`config.mk`:
```
export PLATFORM = ihp-sg13g2
export DESIGN_NAME = fu_issue_sched
export DESIGN_NICKNAME = d
export VERILOG_FILES = /design/src/rtl/fu_issue_sched.sv
export SDC_FILE = /design/constraint.sdc
export NUM_CORES = 1
export LEC_CHECK = 0
export BUFFER_PORTS_ARGS = -buffer_cell sg13g2_buf_4
export CAP_MARGIN = 20
export CORE_MARGIN = 24
export CORE_UTILIZATION = 55
export DETAILED_ROUTE_END_ITERATION = 8
export MAX_ROUTING_LAYER = Metal4
export PLACE_DENSITY = 0.81
export SYNTH_ARGS = -nofsm -noshare
export SYNTH_HDL_FRONTEND = slang
export SYNTH_SLANG_ARGS = --single-unit
```
`constraint.sdc`:
```
create_clock -name clk -period 2.8 [get_ports clk]
set_input_delay 0 -clock clk [delete_from_list [all_inputs] [get_ports clk]]
set_output_delay 0 -clock clk [all_outputs]
set_load 0.02 [all_outputs]
```
`src/rtl/fu_issue_sched.sv`:
```
// fu_issue_sched -- per-FU round-robin issue scheduler for a 16-row reservation station.
//
// Each functional unit picks, from the rows that request it and are eligible,
// the first one at or above its own round-robin pointer (wrapping). Decisions
// are registered, so grants appear one cycle after the inputs that caused them.
//
// Ports:
//   clk, rst_n   clock, asynchronous active-low reset
//   flush        synchronous flush: kills next-cycle grants, zeroes pointers and held mask
//   rs_req       per-row "in use and sources ready"
//   rs_fu_sel    2 bits per row: requested FU (3 = invalid, never granted)
//   fu_ready     per-FU accept
//   issue_valid  per-FU grant this cycle
//   issue_idx    4 bits per FU: granted row (holds when no grant)
//   rs_clear     rows freed at the next edge (OR of granted one-hots)
//   issue_count  running grant total
//
// Build option: define FU_ISSUE_CNT_EN to enable the issue_count counter;
// otherwise issue_count is tied to 0.

module fu_issue_sched #(
   parameter int NUM_RS = 16,
   parameter int NUM_FU = 3
) (
   input  logic                              clk,
   input  logic                              rst_n,
   input  logic                              flush,
   input  logic [NUM_RS-1:0]                 rs_req,
   input  logic [2*NUM_RS-1:0]               rs_fu_sel,
   input  logic [NUM_FU-1:0]                 fu_ready,
   output logic [NUM_FU-1:0]                 issue_valid,
   output logic [$clog2(NUM_RS)*NUM_FU-1:0]  issue_idx,
   output logic [NUM_RS-1:0]                 rs_clear,
   output logic [31:0]                       issue_count
);

   localparam int IDX_W = $clog2(NUM_RS);

   logic [NUM_RS-1:0][1:0]         sel;
   logic [NUM_RS-1:0]              elig;
   logic [NUM_RS-1:0]              held_q, held_d;
   logic [NUM_FU-1:0]              gnt_v;
   logic [NUM_FU-1:0][NUM_RS-1:0]  gnt_oh;
   logic [NUM_FU:0][NUM_RS-1:0]    or_chain;

   assign sel = rs_fu_sel;

   for (genvar k = 0; k < NUM_RS; k++) begin : g_row
      assign elig[k] = rs_req[k] & (sel[k] != 2'd3) & ~held_q[k];
   end

   for (genvar f = 0; f < NUM_FU; f++) begin : g_fu
      logic             hit;
      logic [IDX_W-1:0] row, cand;
      logic             vld_q;
      logic [IDX_W-1:0] idx_q, ptr_q;

      // Scan downward in offset so the smallest offset from ptr_q wins.
      // Index arithmetic wraps naturally because NUM_RS is a power of two.
      always_comb begin
         hit  = 1'b0;
         row  = '0;
         cand = '0;
         for (int i = NUM_RS-1; i >= 0; i--) begin
            cand = ptr_q + IDX_W'(i);
            if (fu_ready[f] && elig[cand] && sel[cand] == 2'(f)) begin
               hit = 1'b1;
               row = cand;
            end
         end
      end

      assign gnt_v[f]  = hit & ~flush;
      assign gnt_oh[f] = gnt_v[f] ? (NUM_RS'(1) << row) : '0;

      always_ff @(posedge clk or negedge rst_n) begin
         if (!rst_n) begin
            vld_q <= 1'b0;
            idx_q <= '0;
            ptr_q <= '0;
         end else if (flush) begin
            vld_q <= 1'b0;
            ptr_q <= '0;
         end else begin
            vld_q <= hit;
            if (hit) begin
               idx_q <= row;
               ptr_q <= row + 1'b1;
            end
         end
      end

      assign issue_valid[f]              = vld_q;
      assign issue_idx[IDX_W*f +: IDX_W] = idx_q;
      assign or_chain[f+1]               = or_chain[f] | gnt_oh[f];
   end

   assign or_chain[0] = '0;
   assign held_d      = or_chain[NUM_FU];

   // Rows granted last cycle are exactly the ones the RS is freeing now, so
   // the held mask doubles as rs_clear. Flush leaves held_d at zero.
   always_ff @(posedge clk or negedge rst_n) begin
      if (!rst_n) held_q <= '0;
      else        held_q <= held_d;
   end

   assign rs_clear = held_q;

`ifdef FU_ISSUE_CNT_EN
   logic [31:0] cnt_q, cnt_d;

   // Counts grants at the decision edge so the total already includes the
   // issue_valid bits visible in the same cycle.
   assign cnt_d = cnt_q + 32'($countones(gnt_v));

   always_ff @(posedge clk or negedge rst_n) begin
      if (!rst_n) cnt_q <= '0;
      else        cnt_q <= cnt_d;
   end

   assign issue_count = cnt_q;
`else
   assign issue_count = '0;
`endif

endmodule

```
`ihp-sg13g2_excerpts/config.mk`:
```
# Some lines of ihp-sg13g2/config.mk
# The design's config.mk overrides what is set with ?=.
export DONT_USE_CELLS += \
sg13g2_lgcp_1 \
sg13g2_sighold \
sg13g2_slgcp_1 \
sg13g2_dfrbp_2
export CORE_MARGIN ?= 17.5
export PLACE_DENSITY ?= 0.65
export MIN_ROUTING_LAYER    ?= Metal2
export MAX_ROUTING_LAYER    ?= Metal5
```
`ihp-sg13g2_excerpts/tech.lef`:
```
# Some lines of ihp-sg13g2/lef/sg13g2_tech.lef
LAYER Metal2
  TYPE ROUTING ;
  DIRECTION VERTICAL ;
  PITCH 0.48 ;
  WIDTH 0.20 ;
END Metal2
LAYER Metal3
  TYPE ROUTING ;
  DIRECTION HORIZONTAL ;
  PITCH 0.42 ;
  WIDTH 0.20 ;
END Metal3
LAYER Metal4
  TYPE ROUTING ;
  DIRECTION VERTICAL ;
  PITCH 0.48 ;
  WIDTH 0.20 ;
END Metal4
LAYER Metal5
  TYPE ROUTING ;
  DIRECTION HORIZONTAL ;
  PITCH 0.42 ;
  WIDTH 0.20 ;
END Metal5
# Some lines of ihp-sg13g2/lef/sg13g2_stdcell.lef
SITE CoreSite
  CLASS CORE ;
  SIZE 0.48 BY 3.78 ;
END CoreSite
```
`ihp-sg13g2_excerpts/setRC.tcl`:
```
# Some lines of ihp-sg13g2/setRC.tcl
# kohm/um and pF/um, for estimates until the routed wires are extracted.
set_layer_rc -layer Metal2 -resistance 2.53519E-03 -capacitance 1.69121E-04
set_layer_rc -layer Metal3 -resistance 1.54329E-03 -capacitance 1.82832E-04
set_layer_rc -layer Metal4 -resistance 6.31424E-04 -capacitance 1.66454E-04
set_layer_rc -layer Metal5 -resistance 6.84051E-04 -capacitance 8.57431E-05
set_wire_rc -signal -resistance 2.07259E-03 -capacitance 1.73072E-04
set_wire_rc -clock -resistance 2.48603E-03 -capacitance 1.44812E-04
```
`ihp-sg13g2_excerpts/cells.lib`:
```
/* An excerpt, not the whole library; the values are those that the flow read. It holds, for a
   selection of cell families, the type with the most instances after synthesis of run 1. It also
   covers part of the worst setup path after layout of run 1. Some of that path's arcs have their
   delay table, with only the index points near the path's slews and loads. Of an arc's conditions,
   only those that set its delay on the path are kept. Other cells, attributes and tables are
   omitted. */
/* ihp-sg13g2/lib/sg13g2_stdcell_typ_1p20V_25C.lib */
library (sg13g2_stdcell_typ_1p20V_25C) {
  delay_model : table_lookup;
  capacitive_load_unit (1,pf);
  leakage_power_unit : "1pW";
  time_unit : "1ns";
  voltage_unit : "1V";
  nom_temperature : 25;
  nom_voltage : 1.2;
  operating_conditions (sg13g2_stdcell_typ_1p20V_25C) {
    process : 1;
    temperature : 25;
    voltage : 1.2;
  }
  lu_table_template (TIMING_DELAY_7x7ds1) {
    variable_1 : input_net_transition;
    variable_2 : total_output_net_capacitance;
  }
  cell (sg13g2_a22oi_1) {
    area : 10.8486;
    pin (Y) {
      direction : "output";
      function : "!((A1*A2)+(B1*B2))";
      max_capacitance : 0.3;
      timing () {
        related_pin : "A2";
        timing_sense : negative_unate;
        timing_type : combinational;
        when : "(A1 * B1)";
        cell_fall (TIMING_DELAY_7x7ds1) {
          index_1 ("0.0966, 0.174");
          index_2 ("0.001, 0.0234");
          values ( \
            "0.0785711, 0.180684", \
            "0.0991092, 0.213344" \
          );
        }
      }
    }
    pin (A1) {
      direction : "input";
      capacitance : 0.00310361;
    }
    pin (A2) {
      direction : "input";
      capacitance : 0.00309569;
    }
    pin (B1) {
      direction : "input";
      capacitance : 0.00303787;
    }
    pin (B2) {
      direction : "input";
      capacitance : 0.00301539;
    }
  }
  cell (sg13g2_buf_1) {
    area : 7.2576;
    cell_leakage_power : 110.317;
    pin (X) {
      direction : "output";
      function : "A";
      max_capacitance : 0.3;
    }
    pin (A) {
      direction : "input";
      capacitance : 0.00226339;
    }
  }
  cell (sg13g2_buf_2) {
    area : 9.072;
    pin (X) {
      direction : "output";
      function : "A";
      max_capacitance : 0.6;
      timing () {
        related_pin : "A";
        timing_sense : positive_unate;
        timing_type : combinational;
        cell_rise (TIMING_DELAY_7x7ds1) {
          index_1 ("0.0186, 0.0966");
          index_2 ("0.0468, 0.078");
          values ( \
            "0.126202, 0.169967", \
            "0.164723, 0.20844" \
          );
        }
      }
    }
    pin (A) {
      direction : "input";
      capacitance : 0.00261926;
    }
  }
  cell (sg13g2_dfrbpq_1) {
    area : 48.9888;
    pin (Q) {
      direction : "output";
      function : "IQ";
      max_capacitance : 0.3;
      timing () {
        related_pin : "CLK";
        timing_sense : non_unate;
        timing_type : rising_edge;
        cell_rise (TIMING_DELAY_7x7ds1) {
          index_1 ("0.0186, 0.0966, 0.174");
          index_2 ("0.039, 0.0648");
          values ( \
            "0.264872, 0.336742", \
            "0.303134, 0.374646", \
            "0.328671, 0.400172" \
          );
        }
      }
    }
    pin (CLK) {
      direction : "input";
      capacitance : 0.00276968;
    }
    pin (D) {
      direction : "input";
      capacitance : 0.00141962;
    }
    pin (RESET_B) {
      direction : "input";
      capacitance : 0.00508666;
    }
    ff (IQ,IQN) {
      clear : "RESET_B'";
      clocked_on : "CLK";
      next_state : "D";
    }
  }
  cell (sg13g2_mux4_1) {
    area : 38.1024;
    cell_leakage_power : 464.975;
    pin (X) {
      direction : "output";
      function : "(A0*(!S0*!S1))+(A1*(S0*!S1))+(A2*(!S0*S1))+(A3*(S0*S1))";
      max_capacitance : 0.3;
      timing () {
        related_pin : "S0";
        timing_sense : negative_unate;
        timing_type : combinational;
        when : "(A2 * !A3 * S1)";
        cell_fall (TIMING_DELAY_7x7ds1) {
          index_1 ("0.0186, 0.0966");
          index_2 ("0.001, 0.0234");
          values ( \
            "0.194835, 0.275779", \
            "0.234428, 0.315231" \
          );
        }
      }
    }
    pin (A0) {
      direction : "input";
      capacitance : 0.0027824;
    }
    pin (A1) {
      direction : "input";
      capacitance : 0.00275974;
    }
    pin (A2) {
      direction : "input";
      capacitance : 0.00278105;
    }
    pin (A3) {
      direction : "input";
      capacitance : 0.00284281;
    }
    pin (S0) {
      direction : "input";
      capacitance : 0.00824878;
    }
    pin (S1) {
      direction : "input";
      capacitance : 0.00501805;
    }
  }
  cell (sg13g2_nand2_1) {
    area : 7.2576;
    cell_leakage_power : 81.2456;
    pin (Y) {
      direction : "output";
      function : "!(A*B)";
      max_capacitance : 0.3;
    }
    pin (A) {
      direction : "input";
      capacitance : 0.00288593;
    }
    pin (B) {
      direction : "input";
      capacitance : 0.00297812;
    }
  }
  cell (sg13g2_nor2_1) {
    area : 7.2576;
    cell_leakage_power : 82.9235;
    pin (Y) {
      direction : "output";
      function : "!(A+B)";
      max_capacitance : 0.3;
    }
    pin (A) {
      direction : "input";
      capacitance : 0.00304068;
    }
    pin (B) {
      direction : "input";
      capacitance : 0.00291906;
    }
  }
  cell (sg13g2_nor2b_2) {
    area : 12.7008;
    pin (Y) {
      direction : "output";
      function : "!(A+!B_N)";
      max_capacitance : 0.6;
      timing () {
        related_pin : "A";
        timing_sense : negative_unate;
        timing_type : combinational;
        cell_rise (TIMING_DELAY_7x7ds1) {
          index_1 ("0.0966, 0.174, 0.3294");
          index_2 ("0.001, 0.0468, 0.078");
          values ( \
            "0.0513053, 0.202243, 0.292557", \
            "0.0617032, 0.235822, 0.327424", \
            "0.0761514, 0.293664, 0.394833" \
          );
        }
      }
    }
    pin (A) {
      direction : "input";
      capacitance : 0.00567165;
    }
    pin (B_N) {
      direction : "input";
      capacitance : 0.00268047;
    }
  }
  cell (sg13g2_o21ai_1) {
    area : 9.072;
    cell_leakage_power : 126.64;
    pin (Y) {
      direction : "output";
      function : "!((A1+A2)*B1)";
      max_capacitance : 0.3;
      timing () {
        related_pin : "A1";
        timing_sense : negative_unate;
        timing_type : combinational;
        cell_fall (TIMING_DELAY_7x7ds1) {
          index_1 ("0.174, 0.3294");
          index_2 ("0.001, 0.0234");
          values ( \
            "0.089886, 0.206298", \
            "0.11147, 0.254549" \
          );
        }
      }
    }
    pin (A1) {
      direction : "input";
      capacitance : 0.00337155;
    }
    pin (A2) {
      direction : "input";
      capacitance : 0.0033406;
    }
    pin (B1) {
      direction : "input";
      capacitance : 0.00320963;
    }
  }
}
```
---- Use of the excerpt's cells after synthesis of run 1 ----
cells by type
  cell type         count  total area (um2)
  nand2_1           132    958.0
  nor2_1            130    943.5
  o21ai_1           116    1052.4
  mux4_1            100    3810.2
  buf_1             98     711.2
  buf_2             91     825.6
  a22oi_1           82     889.6
  dfrbpq_1          43     2106.5
  nor2b_2           19     241.3
  other types (39)  881    11020.7
  total             1692   22559.0

---- Worst setup path after layout of run 1, arc by arc ----
Loads are pin plus wire capacitance. Wire resistance can move a delay away from a plain table lookup.
start of the path
  kind .................................... register -> register
  launch clock arrival .................... 0.1729 ns
arcs
  cell type  pins    transitions  input wire delay (ns)  input transition (ns)  fanout  load capacitance (pF)  arc delay (ns)
  dfrbpq_1   CLK->Q  rise->rise   0.0000                 0.0266                 7       0.0419                 0.2764
  buf_4      A->X    rise->rise   0.0007                 0.1750                 8       0.0771                 0.2070
  buf_2      A->X    rise->rise   0.0008                 0.0944                 8       0.0695                 0.1943
  buf_1      A->X    rise->rise   0.0011                 0.1478                 2       0.0167                 0.1435
  mux4_1     S0->X   rise->fall   0.0001                 0.0777                 1       0.0078                 0.2494
  nor4_1     D->Y    fall->rise   0.0001                 0.0528                 1       0.0077                 0.1630
  a221oi_1   C1->Y   rise->fall   0.0001                 0.1889                 1       0.0060                 0.0873
  buf_1      A->X    fall->fall   0.0001                 0.0990                 5       0.0320                 0.1615
  mux2_1     S->X    fall->rise   0.0008                 0.1050                 1       0.0062                 0.1672
  a221oi_1   B2->Y   rise->fall   0.0001                 0.0439                 1       0.0052                 0.0780
  a221oi_1   A2->Y   fall->rise   0.0001                 0.0959                 3       0.0179                 0.3001
  o21ai_1    A1->Y   rise->fall   0.0004                 0.2808                 3       0.0182                 0.2081
  nor2b_2    A->Y    fall->rise   0.0002                 0.1530                 4       0.0202                 0.1292
  a22oi_1    A2->Y   rise->fall   0.0004                 0.1158                 1       0.0052                 0.1031
  o21ai_1    B1->Y   fall->rise   0.0000                 0.0792                 1       0.0120                 0.0904
at the end point
  arrival time ............................ 2.7365 ns
  data required time ...................... 2.8194 ns
  slack ................................... 0.0829 ns

==> metrics.md, run 1 <==
| Metric | Value |
|---|---|
| Run status | `finished clean` |
| Max-slew violations | `0` |
| Arr. time, crit path | `around 2700 ps` |
| DP HPWL | `about 50000 um` |
| Crit path max-delay cell type | `a221oi_1` |
| Max-cap violation count | `0` |
| Final #Nets | `approximately 1800` |
| Vias in the first global route | `between 10000 and 15000` |
| Tmin final | `between 2000 and 3000 ps` |
| Peak supply drop | `slightly below 0.01 V` |
| Num rows | `52` |
| Starting Density | `56.80%` |
| Routed len/inst | `34.88 um` |
| Routed WL | `approximately 60000 um` |
| Setup TNS | `0 ps` |
| Max-fanout violation count | `0` |
| Area post-placement | `around 21000 um^2` |
| Worst Path Required | `~2800 ps` |
| Via Count | `13620` |
| Post-synthesis simple-gate area fraction | `about a third` |
| WS Path Type | `flop to flop` |
| Area grow syn2layout | `-2.943%` |
| Io pins | `117` |
| Critical path buffers and inverters | `4` |
| Post-synthesis compound-gate area fraction | `about 17%` |
| Synthesis Warnings | `1` |
| Unique masters post-synth | `48` |
| Max Clk Rate | `~0.37 GHz` |
| # clock sinks | `43` |
| Mapped Area | `between 20000 and 25000 um^2` |
| Ant. Diodes | `0` |
| Metal4 Resource Use GR | `1.779%` |
| Pre-Repair DR Iteration Count | `5` |
| First-pass GRT wire length | `87780 um` |
| Largest family of logic cells by synthesized area | `simple AND/OR/NAND/NOR gates` |
| Largest net degree at the start of global routing | `9` |
| Period utilization | `roughly 97%` |
| # Taps | `0` |
| Most frequent cell after synthesis | `nand2_1` |
| Power Density | `478.2 nW/um^2` |
| 1st-iter DRT viols | `between 1000 and 1500` |
| Post-route cell area | `between 20000 and 25000 um^2` |
| CTS tree | `built` |
| Post-synth top flop | `dfrbpq_1` |
| Clock tree buffer depth | `2` |
| CP cell instances | `buf_4, buf_2, buf_1, mux4_1, nor4_1, a221oi_1, buf_1, mux2_1, a221oi_1, a221oi_1, o21ai_1, nor2b_2, a22oi_1, o21ai_1` |
| # H-tree levels | `3` |
| Synth Register Bits | `43` |
| Mean Syn Cell Area | `13.33 um^2` |
| GRT busiest layer | `Metal2` |
| Synth area leaders | `mux4_1, dfrbpq_1, buf_8` |
| PortBufs | `84` |
| Total die area | `62770 um^2` |
| Commonest cells post-synth | `nand2_1, nor2_1, o21ai_1, mux4_1, buf_1` |
| Least-Margin Pin Slew | `about 360 ps` |
| Xor/xnor share of the synthesized area | `about 2.3%` |
| Initial antenna violation count | `0` |
| Worst-path maximum fanout | `8` |
| Final setup vio count | `0` |
| Total grt overflow | `0` |
| Crit end category | `flop` |
| Vias/cell | `just under 8` |
| Most used cell, CP | `a221oi_1` |
| Cell family with most CP delay | `compound AO/OA/AOI/OAI gates` |
| Cells after synthesis | `approximately 1700` |
| Total power | `between 10 and 15 mW` |
| Final count of hold timing violations | `0` |
| HP Class | `input port to async pin` |
| Post-layout util | `55.13%` |
| DIE WIDTH | `around 250 um` |
| Root buffer cell | `buf_8` |
| Worst skew pair latency | `180 ps` |
| Sequential-to-total area share from yosys stat | `around a tenth` |
| Num CTS Buffers | `9` |
| Post-route DRC | `0` |
| Routability Congestion | `between 0.7 and 0.8` |
| GR Layer Usage Metal2 | `between 20% and 30%` |
| CTS clk-pin slew, worst paths | `30 ps` |
| Post-synth top area cell | `mux4_1` |
| Rel. slew slack | `around 86%` |
| Post-route ant nets | `0` |
| Synth top area share | `16.89%` |
| Leakage | `between 1000 and 1500 nW` |
| Layout cell share with drive strength beyond 1 | `14.14%` |
| Fin Clk Skew | `3.746 ps` |
| Metal3 usage | `18.39%` |
| Hold Slack | `~37 ps` |
| Post-synthesis mux area share | `around a fifth` |
| CORE AREA | `slightly below 40000 um^2` |
| Worst path max stage delay | `300 ps` |
| Startpoint types | `flop` |
| Die H | `approximately 250 um` |
| GRT Util Overall | `approximately 17%` |
==> kinds of logic after synthesis <==
family          Yosys count
compound gates          354
xor+xnor                 36
buf+inv                 368
flops                    43
mux                     147
other cells               1
simple gates            743
==> path summary, 6_finish.rpt <==
path	startpoint	endpoint	slack, ps	cells after the start
setup reg to reg	g_fu[2].ptr_q[1]	rs_clear[11]	80	14
hold reg to reg	g_fu[1].idx_q[2]	g_fu[1].idx_q[2]	290	2
setup / recovery	g_fu[2].ptr_q[1]	rs_clear[11]	80	14
min in group clk	g_fu[1].idx_q[2]	g_fu[1].idx_q[2]	290	2
hold / removal	rst_n	g_fu[2].vld_q	40	1
max in group asynchronous	rst_n	g_fu[0].ptr_q[3]	2010	4
==> registers in the layout, summed over array words and instances (netlist names) <==
| name | cells |
|---|---|
| rs_clear | 16 |
| g_fu.vld_q | 3 |
| g_fu.idx_q | 12 |
| g_fu.ptr_q | 12 |
==> layout make-up <==
class,instances,area (um^2)
Tie cell,32,232.2
Fill cell,2317,17820
Inverter,43,266.7
Sequential cell,43,2108
Timing Repair Buffer,299,2976
Clock buffer,9,212.3
Clock inverter,5,27.22
Multi-Input combinational cell,1280,16080
==> cell usage in the layout (no fill, tap or decap), types with 54 or more instances in the layout <==
cell type  count
a221oi_1      54
buf_4         89
a22oi_1       82
nor2_1       130
nand2_1      131
buf_1        174
nand3_1       88
a21oi_1       73
o21ai_1      116
mux4_1       100
and2_1        60
==> stage by stage <==
step | cells | setup WS (ps)
2_1_floorplan | 1723 | 502.6
3_3_place_gp | 1653 | 88.14
3_5_place_dp | 1653 | 33.28
4_1_cts | 1668 | 24.50
5_1_grt | 1711 | -38.11
6_report | 1711 | 82.93
==> power breakdown <==
part / switching, mW / internal (mW)
logic: 4.77 / 3.95
registers: 0.136 / 1.20
clock network: 0.168 / 0.241
==> routing by layer <==
metal / vias to the layer above / part of all wire [%] / wire (um)
Metal4: 0 / 14 / 8060
Metal1: 6159 / - / -
Metal3: 1155 / 43 / 25680
Metal2: 6302 / 43 / 25930
Metal5: - / 0 / 0
==> repair_timing <==
action                                  CTS  global route
endpoints found under the hold margin     4             0
setup buffers                             0            43
hold buffers                              1             0
endpoints found under the setup margin    0            24
gates resized for setup                   0            23
Power figures use the tool's default switching activity.
==> inputs of run 2 (changes only) <==
Settings changed: RECOVER_POWER set to 100.
==> metrics.md, run 2 (same netlist as run 1, synthesis figures left out) <==
| Metric | Value |
|---|---|
| Startpoint types | `flop` |
| Fin Clk Skew | `approximately 3.8 ps` |
| Crit path max-delay cell type | `a221oi_1` |
| Leakage | `roughly 1200 nW` |
| Io pins | `117` |
| Final count of hold timing violations | `0` |
| Metal3 wire len | `about 26000 um` |
| Arr. time, crit path | `2740 ps` |
| HP Class | `input port to async pin` |
| WS Path Type | `flop to flop` |
| First-pass GRT wire length | `between 80000 and 90000 um` |
| Num rows | `52` |
| Vias/cell | `7.947` |
| Sequential cell area | `2108 um^2` |
| DIE WIDTH | `between 200 and 300 um` |
| Max-cap violation count | `0` |
| Setup TNS | `0 ps` |
| CTS clk-pin slew, worst paths | `30 ps` |
| Max reg flops | `16` |
| Area of the multi-input gates | `about 16000 um^2` |
| FF-to-FF setup slack | `slightly below 80 ps` |
| Total die area | `about 63000 um^2` |
| Filler Cell Count | `between 2000 and 2500` |
| DP HPWL | `between 40000 and 50000 um` |
| Worst path max stage delay | `~300 ps` |
| Max Clk Rate | `roughly 0.37 GHz` |
| Final #Nets | `between 1500 and 2000` |
| Worst-path maximum fanout | `8` |
| Least-Margin Pin Slew | `365.3 ps` |
| Worst skew pair latency | `between 150 and 200 ps` |
| CORE AREA | `39720 um^2` |
| Power Density | `between 400 and 500 nW/um^2` |
| Post-route ant nets | `0` |
| Largest net degree at the start of global routing | `9` |
| Post-route cell area | `~22000 um^2` |
| Tmin final | `between 2000 and 3000 ps` |
| Layout cell share with drive strength beyond 1 | `between 10% and 20%` |
| Period utilization | `a little over nine tenths` |
| Wire length on Metal4 | `7756 um` |
| PortBufs | `84` |
| Post-route DRC | `0` |
| Starting Density | `56.80%` |
| Most common cell after layout, fill and taps aside | `buf_1` |
| Final WS setup | `a little under 80 ps` |
| Vias in the first global route | `12530` |
| 1st-iter DRT viols | `1545` |
| Hold Slack | `roughly 170 ps` |
| GRT Util Overall | `16.53%` |
| Max-slew violations | `0` |
| Ant. Diodes | `0` |
| Die H | `250.5 um` |
| Root buffer cell | `buf_8` |
| Final setup vio count | `0` |
| CP cell instances | `buf_4, buf_2, buf_1, mux4_1, nor4_1, a221oi_1, buf_1, mux2_1, a221oi_1, a221oi_1, o21ai_1, nor2b_2, a22oi_1, o21ai_1` |
| # H-tree levels | `3` |
| Area post-placement | `between 20000 and 25000 um^2` |
| Max-fanout violation count | `0` |
| Num CTS Buffers | `9` |
| Clock tree buffer depth | `2` |
| Area grow syn2layout | `-3.972%` |
| Initial antenna violation count | `0` |
| Worst Path Required | `about 2800 ps` |
| Total grt overflow | `0` |
| Via Count | `between 10000 and 15000` |
| Routed len/inst | `roughly 35 um` |
| # Taps | `0` |
| Post-layout util | `between 50% and 60%` |
| # clock sinks | `43` |
| Rel. slew slack | `between 80% and 90%` |
| CTS tree | `built` |
| Routability Congestion | `0.7641` |
| Metal2 Routed Length | `26240 um` |
| Pre-Repair DR Iteration Count | `5` |
| Run status | `finished clean` |
| Peak supply drop | `a little over 0.009 V` |
| Routed WL | `approximately 60000 um` |
| Crit end category | `flop` |
| DR top layer | `Metal4` |
| Most used cell, CP | `a221oi_1` |
| Dpl ws | `roughly 33 ps` |
| Commonest cells after routing, fill and taps aside | `buf_1, nand2_1, nor2_1` |
[run 2: cell types whose count changed in the layout (fill, tap and decap cells not counted)]
cell,before,now
buf_1,174,206
buf_4,89,57
[run 2: metrics by stage]
step / total power [mW] / cells
2_1_floorplan: 8.892 / 1723
3_3_place_gp: 9.408 / 1653
3_5_place_dp: 9.552 / 1653
4_1_cts: 9.990 / 1668
5_1_grt: 10.92 / 1711
6_report: 10.38 / 1711
[run 2: per-layer routing]
layer / GRT usage (%) / vias to the layer above
Metal1: - / 6154
Metal2: 28.93 / 6310
Metal3: 18.39 / 1134
Metal4: 1.779 / 0
Metal5: - / -
[run 2: critical path: cells and delay by family (launching register included)]
kind / cells / cell delay, ps
mux: 2 / 420
compound gates: 6 / 870
flops: 1 / 280
simple gates: 2 / 290
buf+inv: 4 / 710
[run 2: layout make-up]
type | count | area share, %
Timing Repair Buffer | 299 | 12.66
Clock inverter | 5 | 0.1256
Sequential cell | 43 | 9.731
Tie cell | 32 | 1.072
Multi-Input combinational cell | 1280 | 74.20
Clock buffer | 9 | 0.9798
Inverter | 43 | 1.231
[run 2: power breakdown]
group          internal, mW  total, mW  switching, mW
Clock                 0.241      0.411          0.168
Combinational          3.87       8.64           4.77
Sequential             1.20       1.33          0.130
Total                  5.31       10.4           5.07
[run 2: final timing paths]
| kind | from | end | cells past startpoint |
|---|---|---|---|
| worst max register to register | g_fu[2].ptr_q[1] | rs_clear[11] | 14 |
| worst max-delay path | g_fu[2].ptr_q[1] | rs_clear[11] | 14 |
| min in group clk | g_fu[1].idx_q[2] | g_fu[1].idx_q[2] | 2 |
| worst min register to register | g_fu[1].idx_q[2] | g_fu[1].idx_q[2] | 2 |
| max in group asynchronous | rst_n | g_fu[0].ptr_q[3] | 4 |
| worst min-delay path | rst_n | g_fu[2].vld_q | 1 |
[run 2: timing repair]
| item | 4_1_cts | 5_1_grt |
|---|---|---|
| setup buffers | 0 | 43 |
| gates resized for setup | 0 | 23 |
| endpoints found under the hold margin | 4 | 0 |
| hold buffers | 1 | 0 |
| setup endpoints to repair | 0 | 24 |
